[src/rtl/fifo_wr_ctrl_pkg.sv]
// Definitions shared by both ends of the asynchronous FIFO:
// pointer geometry and the Gray/binary pointer conversions.
package fifo_wr_ctrl_pkg;

  localparam int FIFO_PTR_WIDTH  = 4;
  localparam int FIFO_ADDR_WIDTH = 3;
  localparam int FIFO_AF_THRESH  = 6;

  typedef logic [FIFO_PTR_WIDTH-1:0] fifo_ptr_t;

  function automatic fifo_ptr_t bin2gray(input fifo_ptr_t bin);
    return bin ^ (bin >> 1'b1);
  endfunction

  // Each binary bit is the XOR of all Gray bits at or above it.
  function automatic fifo_ptr_t gray2bin(input fifo_ptr_t gray);
    fifo_ptr_t bin;
    bin[FIFO_PTR_WIDTH-1] = gray[FIFO_PTR_WIDTH-1];
    for (int i = FIFO_PTR_WIDTH-2; i >= 0; i--) begin
      bin[i] = bin[i+1] ^ gray[i];
    end
    return bin;
  endfunction

endpackage

[src/rtl/fifo_gray2bin.sv]
// Combinational Gray-to-binary converter: bit i is the XOR of Gray bits
// [PTR_WIDTH-1:i], built per bit so no bit depends on another output bit.
module fifo_gray2bin #(
  parameter int PTR_WIDTH = 4
) (
  input  logic [PTR_WIDTH-1:0] gray_i,
  output logic [PTR_WIDTH-1:0] bin_o
);

  for (genvar i = 0; i < PTR_WIDTH; i++) begin : g_bit
    assign bin_o[i] = ^gray_i[PTR_WIDTH-1:i];
  end

endmodule

[src/rtl/fifo_wr_ctrl.sv]
// Write-side controller of an asynchronous FIFO: binary/Gray write pointer,
// registered full / almost-full / fill level, and a sticky overflow flag.
module fifo_wr_ctrl
  import fifo_wr_ctrl_pkg::*;
#(
  parameter int PTR_WIDTH  = FIFO_PTR_WIDTH,
  parameter int ADDR_WIDTH = FIFO_ADDR_WIDTH,
  parameter int AF_THRESH  = FIFO_AF_THRESH
) (
  input  logic                  clk,
  input  logic                  rst,
  input  logic                  winc,
  input  logic [PTR_WIDTH-1:0]  wq2_rptr,
  output logic                  wclken,
  output logic [ADDR_WIDTH-1:0] waddr,
  output logic [PTR_WIDTH-1:0]  wptr,
  output logic                  wfull,
  output logic                  almost_full,
  output logic [PTR_WIDTH-1:0]  wlevel,
  output logic                  overflow
);

  localparam logic [PTR_WIDTH-1:0] PTR_ONE  = PTR_WIDTH'(1);
  localparam logic [PTR_WIDTH-1:0] AF_LEVEL = PTR_WIDTH'(AF_THRESH);

  logic [PTR_WIDTH-1:0] wbin_q, wbin_d;
  logic [PTR_WIDTH-1:0] wgray_q, wgray_d;
  logic [PTR_WIDTH-1:0] wlevel_q, wlevel_d;
  logic                 wfull_q, wfull_d;
  logic                 afull_q, afull_d;
  logic                 ovf_q, ovf_d;
  logic [PTR_WIDTH-1:0] rbin_s;
  logic [PTR_WIDTH-1:0] full_cmp_s;

  fifo_gray2bin #(
    .PTR_WIDTH(PTR_WIDTH)
  ) u_rptr_g2b (
    .gray_i(wq2_rptr),
    .bin_o (rbin_s)
  );

  assign wclken      = winc & ~wfull_q;
  assign waddr       = wbin_q[ADDR_WIDTH-1:0];
  assign wptr        = wgray_q;
  assign wfull       = wfull_q;
  assign almost_full = afull_q;
  assign wlevel      = wlevel_q;
  assign overflow    = ovf_q;

  // Next pointer, full compare against the read pointer with its two top bits
  // inverted (same address, opposite lap), fill level and sticky overflow.
  always_comb begin
    wbin_d     = wbin_q;
    wgray_d    = wgray_q;
    wlevel_d   = wlevel_q;
    wfull_d    = wfull_q;
    afull_d    = afull_q;
    ovf_d      = ovf_q;
    full_cmp_s = {~wq2_rptr[PTR_WIDTH-1 -: 2], wq2_rptr[PTR_WIDTH-3:0]};

    if (wclken) begin
      wbin_d = wbin_q + PTR_ONE;
    end else begin
      wbin_d = wbin_q;
    end

    wgray_d  = wbin_d ^ (wbin_d >> 1'b1);
    wfull_d  = (wgray_d == full_cmp_s);
    wlevel_d = wbin_d - rbin_s;
    afull_d  = (wlevel_d >= AF_LEVEL);

    if (winc && wfull_q) begin
      ovf_d = 1'b1;
    end else begin
      ovf_d = ovf_q;
    end
  end

  // State register; every output flop clears asynchronously on rst low.
  always_ff @(posedge clk or negedge rst) begin
    if (!rst) begin
      wbin_q   <= '0;
      wgray_q  <= '0;
      wlevel_q <= '0;
      wfull_q  <= 1'b0;
      afull_q  <= 1'b0;
      ovf_q    <= 1'b0;
    end else begin
      wbin_q   <= wbin_d;
      wgray_q  <= wgray_d;
      wlevel_q <= wlevel_d;
      wfull_q  <= wfull_d;
      afull_q  <= afull_d;
      ovf_q    <= ovf_d;
    end
  end

endmodule

[config.mk]
export PLATFORM = ihp-sg13g2
export DESIGN_NAME = fifo_wr_ctrl
export DESIGN_NICKNAME = d
export VERILOG_FILES = /design/src/rtl/fifo_wr_ctrl_pkg.sv /design/src/rtl/fifo_gray2bin.sv /design/src/rtl/fifo_wr_ctrl.sv
export SDC_FILE = /design/constraint.sdc
export NUM_CORES = 1
export LEC_CHECK = 0
export ABC_AREA = 0
export BUFFER_PORTS_ARGS = -buffer_cell sg13g2_buf_2
export CAP_MARGIN = 20
export CORE_AREA = 20 20 83 86
export DETAILED_ROUTE_END_ITERATION = 6
export DIE_AREA = 0 0 103 106
export GPL_TIMING_DRIVEN = 0
export PLACE_DENSITY = 0.66
export REMOVE_ABC_BUFFERS = 1
export SLEW_MARGIN = 30
export SYNTH_ARGS = -nofsm -noshare
export SYNTH_HDL_FRONTEND = slang
export SYNTH_SLANG_ARGS = --single-unit
[constraint.sdc]
create_clock -name clk -period 2.5 [get_ports clk]
set_input_delay 0.375 -clock clk [delete_from_list [all_inputs] [get_ports clk]]
set_output_delay 0.375 -clock clk [all_outputs]
set_load 0.05 [all_outputs]
* Word-level counts from Yosys, hierarchy flattened
Index checks and enable logic that the tools add are counted.
** Operators by class
- Add/sub/neg operators :: 2
- Magnitude comparators :: 1
- Equal/unequal tests :: 1
- Muxes and demuxes :: 1
- Bitwise gates (word level) :: 4
- Reductions and logical operators :: 4
** Operator list (count)
- 4-bit by 1-bit adder with 4-bit output, second input constant :: 1
- 4-bit equality test :: 1
- 4-bit by 3-bit greater-or-equal comparator with 1-bit output, second input constant :: 1
- 4-bit two-way mux :: 1
- 4-bit parity :: 1
- 4-bit subtractor :: 1
- 4-bit by 3-bit XOR with 4-bit output :: 1
- 3-bit parity :: 1
- 2-bit inverter :: 1
- 2-bit parity :: 1
- 1-bit AND :: 1
- 1-bit logical AND :: 1
- 1-bit inverter :: 1
** Word-level totals
- Flip-flop bits (word level) :: 15
- Output and inout port bits :: 15
- Logic and storage cells :: 19

* Logic depth before layout (Yosys ltp)
Gate-level depths: netlist of run 1.
- Word-level depth :: 5
- Mapped depth :: 10
- Mapped depth without buffers :: 9

* By module
From an unflattened synthesis of run 1, not the netlist that was laid out.
** Second synthesis, totals
- Cells, all modules :: 84
- Area total of the unflattened synthesis :: 1469.6 µm²
** By module, submodules not included
- fifo_wr_ctrl :: instances 1, cells an instance 79, area an instance 1404.3 µm²
- fifo_gray2bin :: instances 1, cells an instance 5, area an instance 65.3 µm²

* Worst setup path after synthesis of run 1
No wires, ideal clock.
- Path type :: flip-flop to flip-flop
- From :: register wfull_q, in the netlist wfull
- To :: register afull_q, in the netlist almost_full
- Arrival :: 1.508 ns
- Path slack :: 0.854 ns
- Cell stages (with the launch flop) :: 11
- Period minus slack after synthesis :: 1.646 ns
- Cells stage by stage :: dfrbpq_1 nand2b_2 inv_4 and3_1 buf_8 xnor2_1 inv_4 and2_1 a221oi_1 nor3_1 a221oi_1
** On the way
- Cells in the longest elaborated chain, start to end :: 5
** RTL lines
- start, declared :: RTL line fifo_wr_ctrl.sv:29 : logic wfull_q, wfull_d;
- start signal, assigned :: RTL line fifo_wr_ctrl.sv:92 : wfull_q <= wfull_d;
- 1-bit inverter :: RTL line fifo_wr_ctrl.sv:42 : assign wclken = winc & ~wfull_q;
- 1-bit AND :: RTL line fifo_wr_ctrl.sv:42
- net wclken :: RTL line fifo_wr_ctrl.sv:14 : output logic wclken,
- 4-bit two-way mux :: RTL line fifo_wr_ctrl.sv:61 : if (wclken) begin
- net wbin_d[2] :: RTL line fifo_wr_ctrl.sv:26 : logic [PTR_WIDTH-1:0] wbin_q, wbin_d;
- 4-bit subtractor :: RTL line fifo_wr_ctrl.sv:69 : wlevel_d = wbin_d - rbin_s;
- 4-bit by 3-bit greater-or-equal comparator with 1-bit output :: RTL line fifo_wr_ctrl.sv:70 : afull_d = (wlevel_d >= AF_LEVEL);
- net afull_d :: RTL line fifo_wr_ctrl.sv:30 : logic afull_q, afull_d;
- end signal, assigned :: RTL line fifo_wr_ctrl.sv:93 : afull_q <= afull_d;
- end, declared :: RTL line fifo_wr_ctrl.sv:30
The timed path passes the listed nets, and every way through them passes these cells.
A chain may end at the register's enable or synchronous reset.

* Worst setup path after layout of run 1
- From :: input wq2_rptr[3]
- To :: register wlevel_q[3], in the netlist wlevel[3]
** On the way
- Cells in the longest elaborated chain, start to end :: 2
- Elaborated cells on any way between the ends :: 4
** RTL lines
- start, declared :: RTL line fifo_wr_ctrl.sv:13 : input logic [PTR_WIDTH-1:0] wq2_rptr,
- 4-bit parity (tied with other cells) :: RTL line fifo_gray2bin.sv:11 : assign bin_o[i] = ^gray_i[PTR_WIDTH-1:i];
- 4-bit subtractor * :: RTL line fifo_wr_ctrl.sv:69
- net wlevel_d[3] :: RTL line fifo_wr_ctrl.sv:28 : logic [PTR_WIDTH-1:0] wlevel_q, wlevel_d;
- end signal, assigned :: RTL line fifo_wr_ctrl.sv:91 : wlevel_q <= wlevel_d;
- end, declared :: RTL line fifo_wr_ctrl.sv:28
The timed path passes the listed nets; every way through them passes the cells marked *.

==> qor.yml, run 1 <==
clock.fmax_ghz: 0.550
worstMarginPinSlew_ns: 0.438
endpoint_kind: "flip-flop"
antennaDiodeCount: 0
avgSynthCellArea_um2: 15.5
whs_ns: 0.292
cts-root-buf: "buf_2"
ir_drop_v: 0.00362
cp_max_fo: 8
power_mw: 1.34
rows: 16
yosysSeqAreaShare_pct: 40.0
die_h_um: 106
wl_per_cell_um: 24.3
grt_max_degree: 9
clkTransAtPathRegs_ns: 0.07
core_mm2: 0.00377
worst_r2r_path_depth: 9
io_buffers: 21
syn2layout_area_growth_pct: 11.6
grt_overflow_total: 0
vias: 817
cts.sinks: 14
fin_crit_ns: 1.82
cts-resized-gates: 0
power.share.clock_pct: 4.8
syn_inst: 111
rsz0062_at_grt: "false"
comb_power_share_pct: 56.1
power.leakage_nw: 123
ctsHoldBuffers: 0
cts_tree: "built"
switchingPower_mw: 0.572
pwr-share-seq_pct: 39.1
drtPass1Iterations: 5
hold_class: "reg2reg"
yosysWarnings: 1
hold_path_startpoint: "overflow$_DFFE_PN0P_"
drt_iter0_markers: 38
nFillCells: 230
place_hpwl_um: 2690
fin_nets: 145
routed_wl_um: 3300
worstSetupPathType: "in2reg"
status: "completed"
floorplan.initialDensity_pct: 45.5
hold_violations: 0
min_to: "overflow$_DFFE_PN0P_"
p_int_mw: 0.769
clk-insertion-delay-late_ns: 0.17
fin_crit_sh_pct: 72.7
fin_skew_ns: 0.00607
final_antenna_net_count: 0
swShare_pct: 42.6
ys_types: 30
r2r-start: "wfull$_DFF_PN0_"
drv_slew: 0
slew_headroom_pct: 82.5
nWellTaps: 0
drv_fanout: 0
gp_congestion: 0.503
antenna_found_initial: 0
vias_per_cell: 6.01
tns_ns: 0
grt_usage_pct: 4.34
cp-start-kind: "input pin"
r2r_end: "almost_full$_DFF_PN0_"
p_per_area_mw_per_mm2: 700
fp.dieArea_mm2: 0.0109
multi_input_area_um2: 922
cts_buffers: 3
drive_above_1_share_pct: 20.6
grt_pass1_wl_um: 5180
postCtsSetupBuffers: 0
die_w_um: 103
cap_violations: 0
seq_area_um2: 686
min_path_cells: 1
io_pins: 22
grt_pass1_vias: 781
cp.required_ns: 2.55
r2r_slack_ns: 0.83
setup_viol: 0
drc_errors: 0
clk_path_buf_depth: 2
netlist_area_mm2: 0.00172
htreeDepth: 1
crit_arrival_ns: 1.87
ys_ff_latch: 14
==> cells in the mapped netlist <==
cell type / count / area (um^2)
buf_2: 1 / 9.07
and3_1: 1 / 12.7
nand3_1: 3 / 27.2
nor4_1: 1 / 10.9
nor2b_1: 1 / 9.07
a21oi_1: 4 / 36.3
a221oi_1: 3 / 43.5
or3_1: 1 / 12.7
nand2b_2: 1 / 14.5
mux2_2: 1 / 20.0
buf_1: 1 / 7.26
a21o_1: 1 / 12.7
and2_1: 3 / 27.2
dfrbpq_1: 14 / 686
o21ai_1: 9 / 81.6
buf_4: 1 / 14.5
xnor2_1: 14 / 203
nand2b_1: 4 / 36.3
or2_1: 1 / 9.07
nand4_1: 2 / 21.8
mux2_1: 2 / 36.3
nor3_1: 7 / 63.5
xor2_1: 5 / 72.6
nor2_1: 7 / 50.8
nand2_1: 10 / 72.6
buf_8: 1 / 23.6
nand3b_1: 2 / 25.4
inv_4: 2 / 21.8
inv_1: 6 / 32.7
a22oi_1: 2 / 21.7
==> cell usage in the layout (no fill, tap or decap) <==
cell	count
nor4_1	1
nand2_1	10
mux2_2	1
and3_1	1
a22oi_1	2
xor2_1	5
nand3b_1	2
nor3_1	7
buf_2	24
a21o_1	1
o21ai_1	9
nor2_1	7
a221oi_1	3
dfrbpq_1	14
inv_4	2
or3_1	1
inv_1	6
nand2b_1	4
a21oi_1	4
xnor2_1	14
nand2b_2	1
mux2_1	2
buf_1	5
or2_1	1
and2_1	3
nand4_1	2
nor2b_1	1
nand3_1	3
==> metrics by stage <==
step	std cells	area (um^2)	util [%]	worst slack, ns
6_report	136	1920	50.8	0.683
5_1_grt	136	1920	50.8	0.617
4_1_cts	136	1920	50.8	0.702
3_5_place_dp	133	1890	50.0	0.511
3_3_place_gp	128	1850	49.1	0.634
2_1_floorplan	107	1660	-	0.854
==> sequential cells by signal, indices dropped and copies added (netlist names) <==
register,count
wbin_q,4
almost_full,1
overflow,1
wptr,3
wfull,1
wlevel,4
==> worst max path at each step <==
| stage | start | endpoint |
|---|---|---|
| 3_5_place_dp | wq2_rptr[3] | wlevel[3]$_DFF_PN0_ |
| 4_1_cts | wq2_rptr[3] | wlevel[3]$_DFF_PN0_ |
| 5_1_grt | wq2_rptr[3] | wlevel[3]$_DFF_PN0_ |
| 3_3_place_gp | wq2_rptr[2] | wlevel[3]$_DFF_PN0_ |
| 2_1_floorplan | wfull$_DFF_PN0_ | almost_full$_DFF_PN0_ |
| 6_report | wq2_rptr[3] | wlevel[3]$_DFF_PN0_ |
==> power by group through the flow <==
stage	logic [mW]	registers, mW	clock network, mW
5_1_grt	0.811	0.534	0.0763
3_5_place_dp	0.757	0.532	0
6_report	0.752	0.524	0.0645
2_1_floorplan	0.388	0.705	0
4_1_cts	0.759	0.525	0.0694
3_3_place_gp	0.742	0.526	0
==> critical path, cell delays in order <==
cell	delay, ns
buf_2	0.07
buf_1	0.17
buf_1	0.21
xor2_1	0.25
a22oi_1	0.11
o21ai_1	0.30
mux2_1	0.23
nand3b_1	0.05
xor2_1	0.10
==> per-layer routing <==
| metal | wire [um] | vias up | track usage [%] |
|---|---|---|---|
| Metal3 | 1330 | 27 | 5.83 |
| Metal2 | 1750 | 348 | 12.6 |
| Metal1 | - | 440 | - |
| Metal5 | 1 | - | 0 |
| Metal4 | 225 | 2 | 0 |
==> cell type report <==
cell class / instances / area share (%)
multi-input cells: 85 / 48.1
clock buffers: 3 / 1.42
inverters: 8 / 2.84
flip-flops and latches: 14 / 35.8
repair buffers: 26 / 11.8
==> logic make-up after synthesis <==
kind of cell	share of synthesized area, %
buf+inv	6.34
flops	40.0
mux	3.28
xor+xnor	16.1
simple gates	22.9
compound gates	11.4
Note: power is estimated with default switching activity, not from simulation.
==> inputs of run 2 (changes only) <==
PLACE_DENSITY = 0.69   (was 0.66)
clock period = 1.6 ns   (was 2.5 ns; I/O delays follow)
==> run 2 against run 1 <==
Combinational power rose by 62%. Sequential share of layout area is 1.1 points lower. Clock skew fell by 0.0035 ns. Sequential power increased by 56%. Critical path type unchanged.
==> qor.yml, run 2 (synthesis gave the netlist of run 1 again) <==
drt_iter0_markers: 63  # +66%
crit_top_cell: "buf_2"
endpoint_kind: "flip-flop"
status: "completed"
nFillCells: 222  # -3.5%
grt_usage_pct: 4.21  # -0.13 points
grt_max_degree: 9  # unchanged
place_area_mm2: 0.00189  # unchanged
grt_overflow_total: 0  # unchanged
vias_per_cell: 6.15  # +2.3%
cts-root-buf: "buf_2"
grt_pass1_vias: 799  # +2.3%
clock.fmax_ghz: 0.657
power.leakage_nw: 121  # -1.7%
fp.dieArea_mm2: 0.0109  # unchanged
r2r_slack_ns: 0.17  # -0.66 ns
antennaDiodeCount: 0  # unchanged
drv_fanout: 0  # unchanged
rows: 16  # unchanged
fin_crit_sh_pct: 95.2
hold_class: "in2reg"
clkTransAtPathRegs_ns: 0.07  # about the same
cp-start-kind: "input pin"
vias: 885  # +8.3%
path_delay_family: "buffers and inverters"
drtPass1Iterations: 4  # -1
wl_per_cell_um: 22.6  # -6.7%
metal3WireLength_um: 1350  # +1.9%
antenna_found_initial: 0  # unchanged
cts_tree: "built"
drv_slew: 0  # unchanged
wirelength_metal2_um: 1720  # -1.5%
power_mw: 2.14  # +60%
drc_errors: 0  # unchanged
cts_buffers: 3  # unchanged
htreeDepth: 1  # unchanged
p_per_area_mw_per_mm2: 1080  # +54%
crit_chain: "buf_2 -> buf_1 -> buf_2 -> xor2_1 -> buf_1 -> a22oi_1 -> o21ai_1 -> buf_2 -> mux2_1 -> nand3b_1 -> xor2_1"
cp_max_fo: 8  # unchanged
place_hpwl_um: 2500  # -6.9%
ir_drop_v: 0.00819  # +130%
max_stage_delay_ns: 0.20  # -0.10 ns
grt_pass1_wl_um: 5010  # -3.2%
cap_violations: 0  # unchanged
fin_skew_ns: 0.00260  # -0.00347 ns
hold_violations: 0  # unchanged
io_pins: 22  # unchanged
clk_path_buf_depth: 2  # unchanged
worstMarginPinSlew_ns: 0.329  # -0.109 ns
die_w_um: 103  # unchanged
cp.required_ns: 1.65  # -0.90 ns
routed_wl_um: 3260  # -1.2%
metal4_length_um: 187  # -17%
die_h_um: 106  # unchanged
drive_above_1_share_pct: 21.5  # +0.94 points
cts.sinks: 14  # unchanged
syn2layout_area_growth_pct: 15.3
worstSetupPathType: "in2reg"
crit_slowest_cell: "buf_1"
tns_ns: 0  # unchanged
final_common_cell: "buf_2"
dp_cells: 133  # unchanged
nWellTaps: 0  # unchanged
final_cells: 144  # +5.9%
floorplan.initialDensity_pct: 45.5  # unchanged
layout_common_cells: "27 x buf_2, 14 x xnor2_1, 14 x dfrbpq_1, 10 x nand2_1, 10 x buf_1"
fin_crit_ns: 1.52
gp_congestion: 0.498  # -1.1%
clk-insertion-delay-late_ns: 0.17  # about the same
design_area_mm2: 0.00198  # +3.3%
final_antenna_net_count: 0  # unchanged
io_buffers: 21  # unchanged
crit_buf_inv: 5  # +2
ctsHoldBuffers: 0  # unchanged
finish.utilization_pct: 52.5  # +1.7 points
multi_input_area_um2: 922  # unchanged
rsz0062_at_grt: "false"
slew_headroom_pct: 86.9  # +4.3 points
crit_arrival_ns: 1.57  # -0.30 ns
seq_area_um2: 686  # unchanged
core_mm2: 0.00377  # unchanged
setup_viol: 0  # unchanged
fin_nets: 153  # +5.5%
[run 2: repair_timing]
action                                  CTS  global route
setup buffers                             4             4
gates resized for setup                   0             1
endpoints found under the setup margin    2             2
pin swaps                                 2             0
[run 2: metrics by stage]
| step | worst slack, ns | hold slack, ns |
|---|---|---|
| after global routing | 0.00333 | 0.258 |
| after global placement | -0.117 | 0.271 |
| after detailed placement | -0.275 | 0.279 |
| final | 0.0774 | 0.274 |
| after CTS | 0.0245 | 0.266 |
| after floorplan | -0.0464 | 0.337 |
[run 2: final timing paths]
path	startpoint	end	cells past startpoint
min in group asynchronous	rst	wlevel[3]$_DFF_PN0_	2
worst max-delay path	wq2_rptr[3]	wlevel[3]$_DFF_PN0_	11
worst max register to register	wfull$_DFF_PN0_	almost_full$_DFF_PN0_	10
worst min register to register	overflow$_DFFE_PN0P_	overflow$_DFFE_PN0P_	1
max in group asynchronous	rst	overflow$_DFFE_PN0P_	2
worst min-delay path	winc	overflow$_DFFE_PN0P_	2
[run 2: cell type report]
type,count,area share [%]
flip-flops and latches,14,34.6
clock buffers,3,1.37
multi-input cells,85,46.6
repair buffers,34,14.7
inverters,8,2.75
[run 2: power by group]
group          internal, mW  switching [mW]  total, mW
Sequential            0.743          0.0728      0.816
Clock                0.0377          0.0625      0.100
Combinational         0.455           0.768       1.22
Total                  1.24           0.904       2.14
[run 2: layer usage]
| metal | vias to the layer above | global-route usage, % | share of wire (%) |
|---|---|---|---|
| Metal4 | 0 | 0 | 5.7 |
| Metal1 | 456 | - | - |
| Metal2 | 392 | 11.9 | 53 |
| Metal5 | - | 0 | 0 |
| Metal3 | 37 | 5.86 | 41 |
==> inputs of run 3 (changes only) <==
CTS_BUF_LIST = sg13g2_buf_8   (was not set)
clock period = 1.38 ns   (was 1.6 ns; I/O delays follow)
==> run 3 against run 2 <==
Final cell count is 14% higher. First-iteration DRC count is 63% higher. Setup slack worse by 0.021 ns. Utilization is 7.1 points higher. Critical endpoint is now almost_full$_DFF_PN0_. Largest cell class unchanged.
==> qor.yml, run 3 (synthesis gave the netlist of run 1 again) <==
antennaDiodeCount: 0  # unchanged
fin_crit_sh_pct: 95.9
grt_max_degree: 9  # unchanged
hold_violations: 0  # unchanged
nWellTaps: 0  # unchanged
nFillCells: 205  # -7.7%
drt_iter0_markers: 103  # +63%
clock.fmax_ghz: 0.756
final_antenna_net_count: 0  # unchanged
p_int_mw: 1.69  # +37%
whs_ns: 0.285  # +0.0117 ns
layout_common_cells: "26 x buf_1, 23 x buf_2, 14 x xnor2_1, 13 x dfrbpq_1"
cts.sinks: 14  # unchanged
floorplan.initialDensity_pct: 45.5  # unchanged
power.share.clock_pct: 8.7  # +4.0 points
clk-insertion-delay-late_ns: 0.13  # -0.04 ns
cp.required_ns: 1.37  # -0.28 ns
drv_fanout: 0  # unchanged
antenna_found_initial: 0  # unchanged
rows: 16  # unchanged
max_stage_delay_ns: 0.18  # -0.02 ns
power.leakage_nw: 110  # -9.2%
final_common_cell: "buf_1"
fin_skew_ns: 0.000573  # -0.00203 ns
clkTransAtPathRegs_ns: 0.03  # -0.04 ns
ctsHoldBuffers: 0  # unchanged
io_buffers: 21  # unchanged
swShare_pct: 40.1  # -2.1 points
cap_violations: 0  # unchanged
rsz0062_at_grt: "true"
cp_max_fo: 8  # unchanged
fin_crit_ns: 1.32
die_h_um: 106  # unchanged
pwr-share-seq_pct: 33.9  # -4.2 points
cts_tree: "built"
status: "completed"
wl_per_cell_um: 22.4  # -1.2%
cts-root-buf: "buf_8"
drv_slew: 0  # unchanged
worstMarginPinSlew_ns: 0.336  # +0.00714 ns
io_pins: 22  # unchanged
clk_path_buf_depth: 2  # unchanged
comb_power_share_pct: 57.4  # +0.2 points
cts_buffers: 3  # unchanged
syn2layout_area_growth_pct: 31.0
htreeDepth: 1  # unchanged
drc_errors: 0  # unchanged
ir_drop_v: 0.00398  # -51%
setup_viol: 0  # unchanged
tns_ns: 0  # unchanged
worstSetupPathType: "reg2reg"
vias_per_cell: 5.86  # -4.7%
fin_nets: 173  # +13%
core_mm2: 0.00377  # unchanged
grt_usage_pct: 4.42  # +0.21 points
routed_wl_um: 3670  # +13%
gp_congestion: 0.498  # unchanged
drtPass1Iterations: 4  # unchanged
p_per_area_mw_per_mm2: 1260  # +16%
die_w_um: 103  # unchanged
crit_slowest_cell: "dfrbpq_2"
crit_chain: "nand2b_2 -> inv_4 -> and3_2 -> xnor2_1 -> buf_2 -> inv_4 -> and2_1 -> a221oi_1 -> nor3_1 -> a221oi_1"
place_hpwl_um: 2500  # unchanged
fp.dieArea_mm2: 0.0109  # unchanged
drive_above_1_share_pct: 23.8  # +2.3 points
crit_arrival_ns: 1.31  # -0.26 ns
grt_pass1_wl_um: 5230  # +4.5%
vias: 961  # +8.6%
endpoint_kind: "flip-flop"
cp-start-kind: "flip-flop"
slew_headroom_pct: 86.6  # -0.28 points
grt_overflow_total: 0  # unchanged
hold_class: "reg2reg"
grt_pass1_vias: 809  # +1.3%
switchingPower_mw: 1.13  # +25%
[run 3: changes by cell type in the layout (fill, tap and decap cells not counted), sizes merged]
cell	change
buf	+20
[run 3: worst paths after layout]
| path | startpoint | end | slack [ns] | depth (start not counted) |
|---|---|---|---|---|
| max reg2reg | wfull$_DFF_PN0_ | almost_full$_DFF_PN0_ | 0.06 | 10 |
| min | overflow$_DFFE_PN0P_ | overflow$_DFFE_PN0P_ | 0.29 | 1 |
| max | wfull$_DFF_PN0_ | almost_full$_DFF_PN0_ | 0.06 | 10 |
| min reg2reg | overflow$_DFFE_PN0P_ | overflow$_DFFE_PN0P_ | 0.29 | 1 |
| min in group asynchronous | rst | wlevel[2]$_DFF_PN0_ | 0.47 | 2 |
| max in group asynchronous | rst | wptr[0]$_DFF_PN0_ | 0.82 | 2 |
[run 3: critical path: cells and delay by family, from the launching register on]
| kind | cells | cell delay, ns |
|---|---|---|
| AOI/OAI and AO/OA | 2 | 0.22 |
| xor gates and xnor gates | 1 | 0.11 |
| buffers and inverters | 3 | 0.22 |
| DFF | 1 | 0.18 |
| and+or+nand+nor | 4 | 0.46 |
[run 3: power by group through the flow]
stage               sequential (mW)  combinational, mW  clock (mW)
global route                  0.974               1.74       0.260
CTS                           0.954               1.44       0.250
floorplan                      1.28              0.703           0
finish                        0.956               1.62       0.246
global placement              0.955               1.34           0
detailed placement            0.957               1.36           0
[run 3: layout make-up]
type                            instances  area (um^2)  share of cell area [%]
Sequential cell                        14          688                    30.6
Multi-Input combinational cell         85          929                    41.3
Inverter                                8         54.4                    2.42
Clock buffer                            3         70.8                    3.15
Timing Repair Buffer                   54          506                    22.5
[run 3: timing repair]
item	CTS	global route
gates resized for setup	6	10
pin swaps	3	10
setup endpoints to repair	4	3
setup buffers	9	19
[run 3: per-layer routing]
layer   wire length (um)  vias to the layer above  global-route usage, %  part of all wire, %
Metal1                 -                      499                      -                    -
Metal2              1980                      414                   12.9                   54
Metal3              1420                       48                   5.89                   39
Metal4               269                        0                      0                  7.3
Metal5                 0                        -                      0                    0
[run 3: stage by stage]
step | worst slack, ns | std cells | cell area (um^2) | total power, mW | utilization (%)
floorplan | -0.266 | 107 | 1660 | 1.98 | -
global placement | -0.304 | 128 | 1850 | 2.29 | 49.1
detailed placement | -0.462 | 133 | 1890 | 2.32 | 50.0
CTS | 0.0293 | 145 | 2050 | 2.64 | 54.4
global route | -0.0309 | 164 | 2250 | 2.97 | 59.6
finish | 0.0567 | 164 | 2250 | 2.82 | 59.6
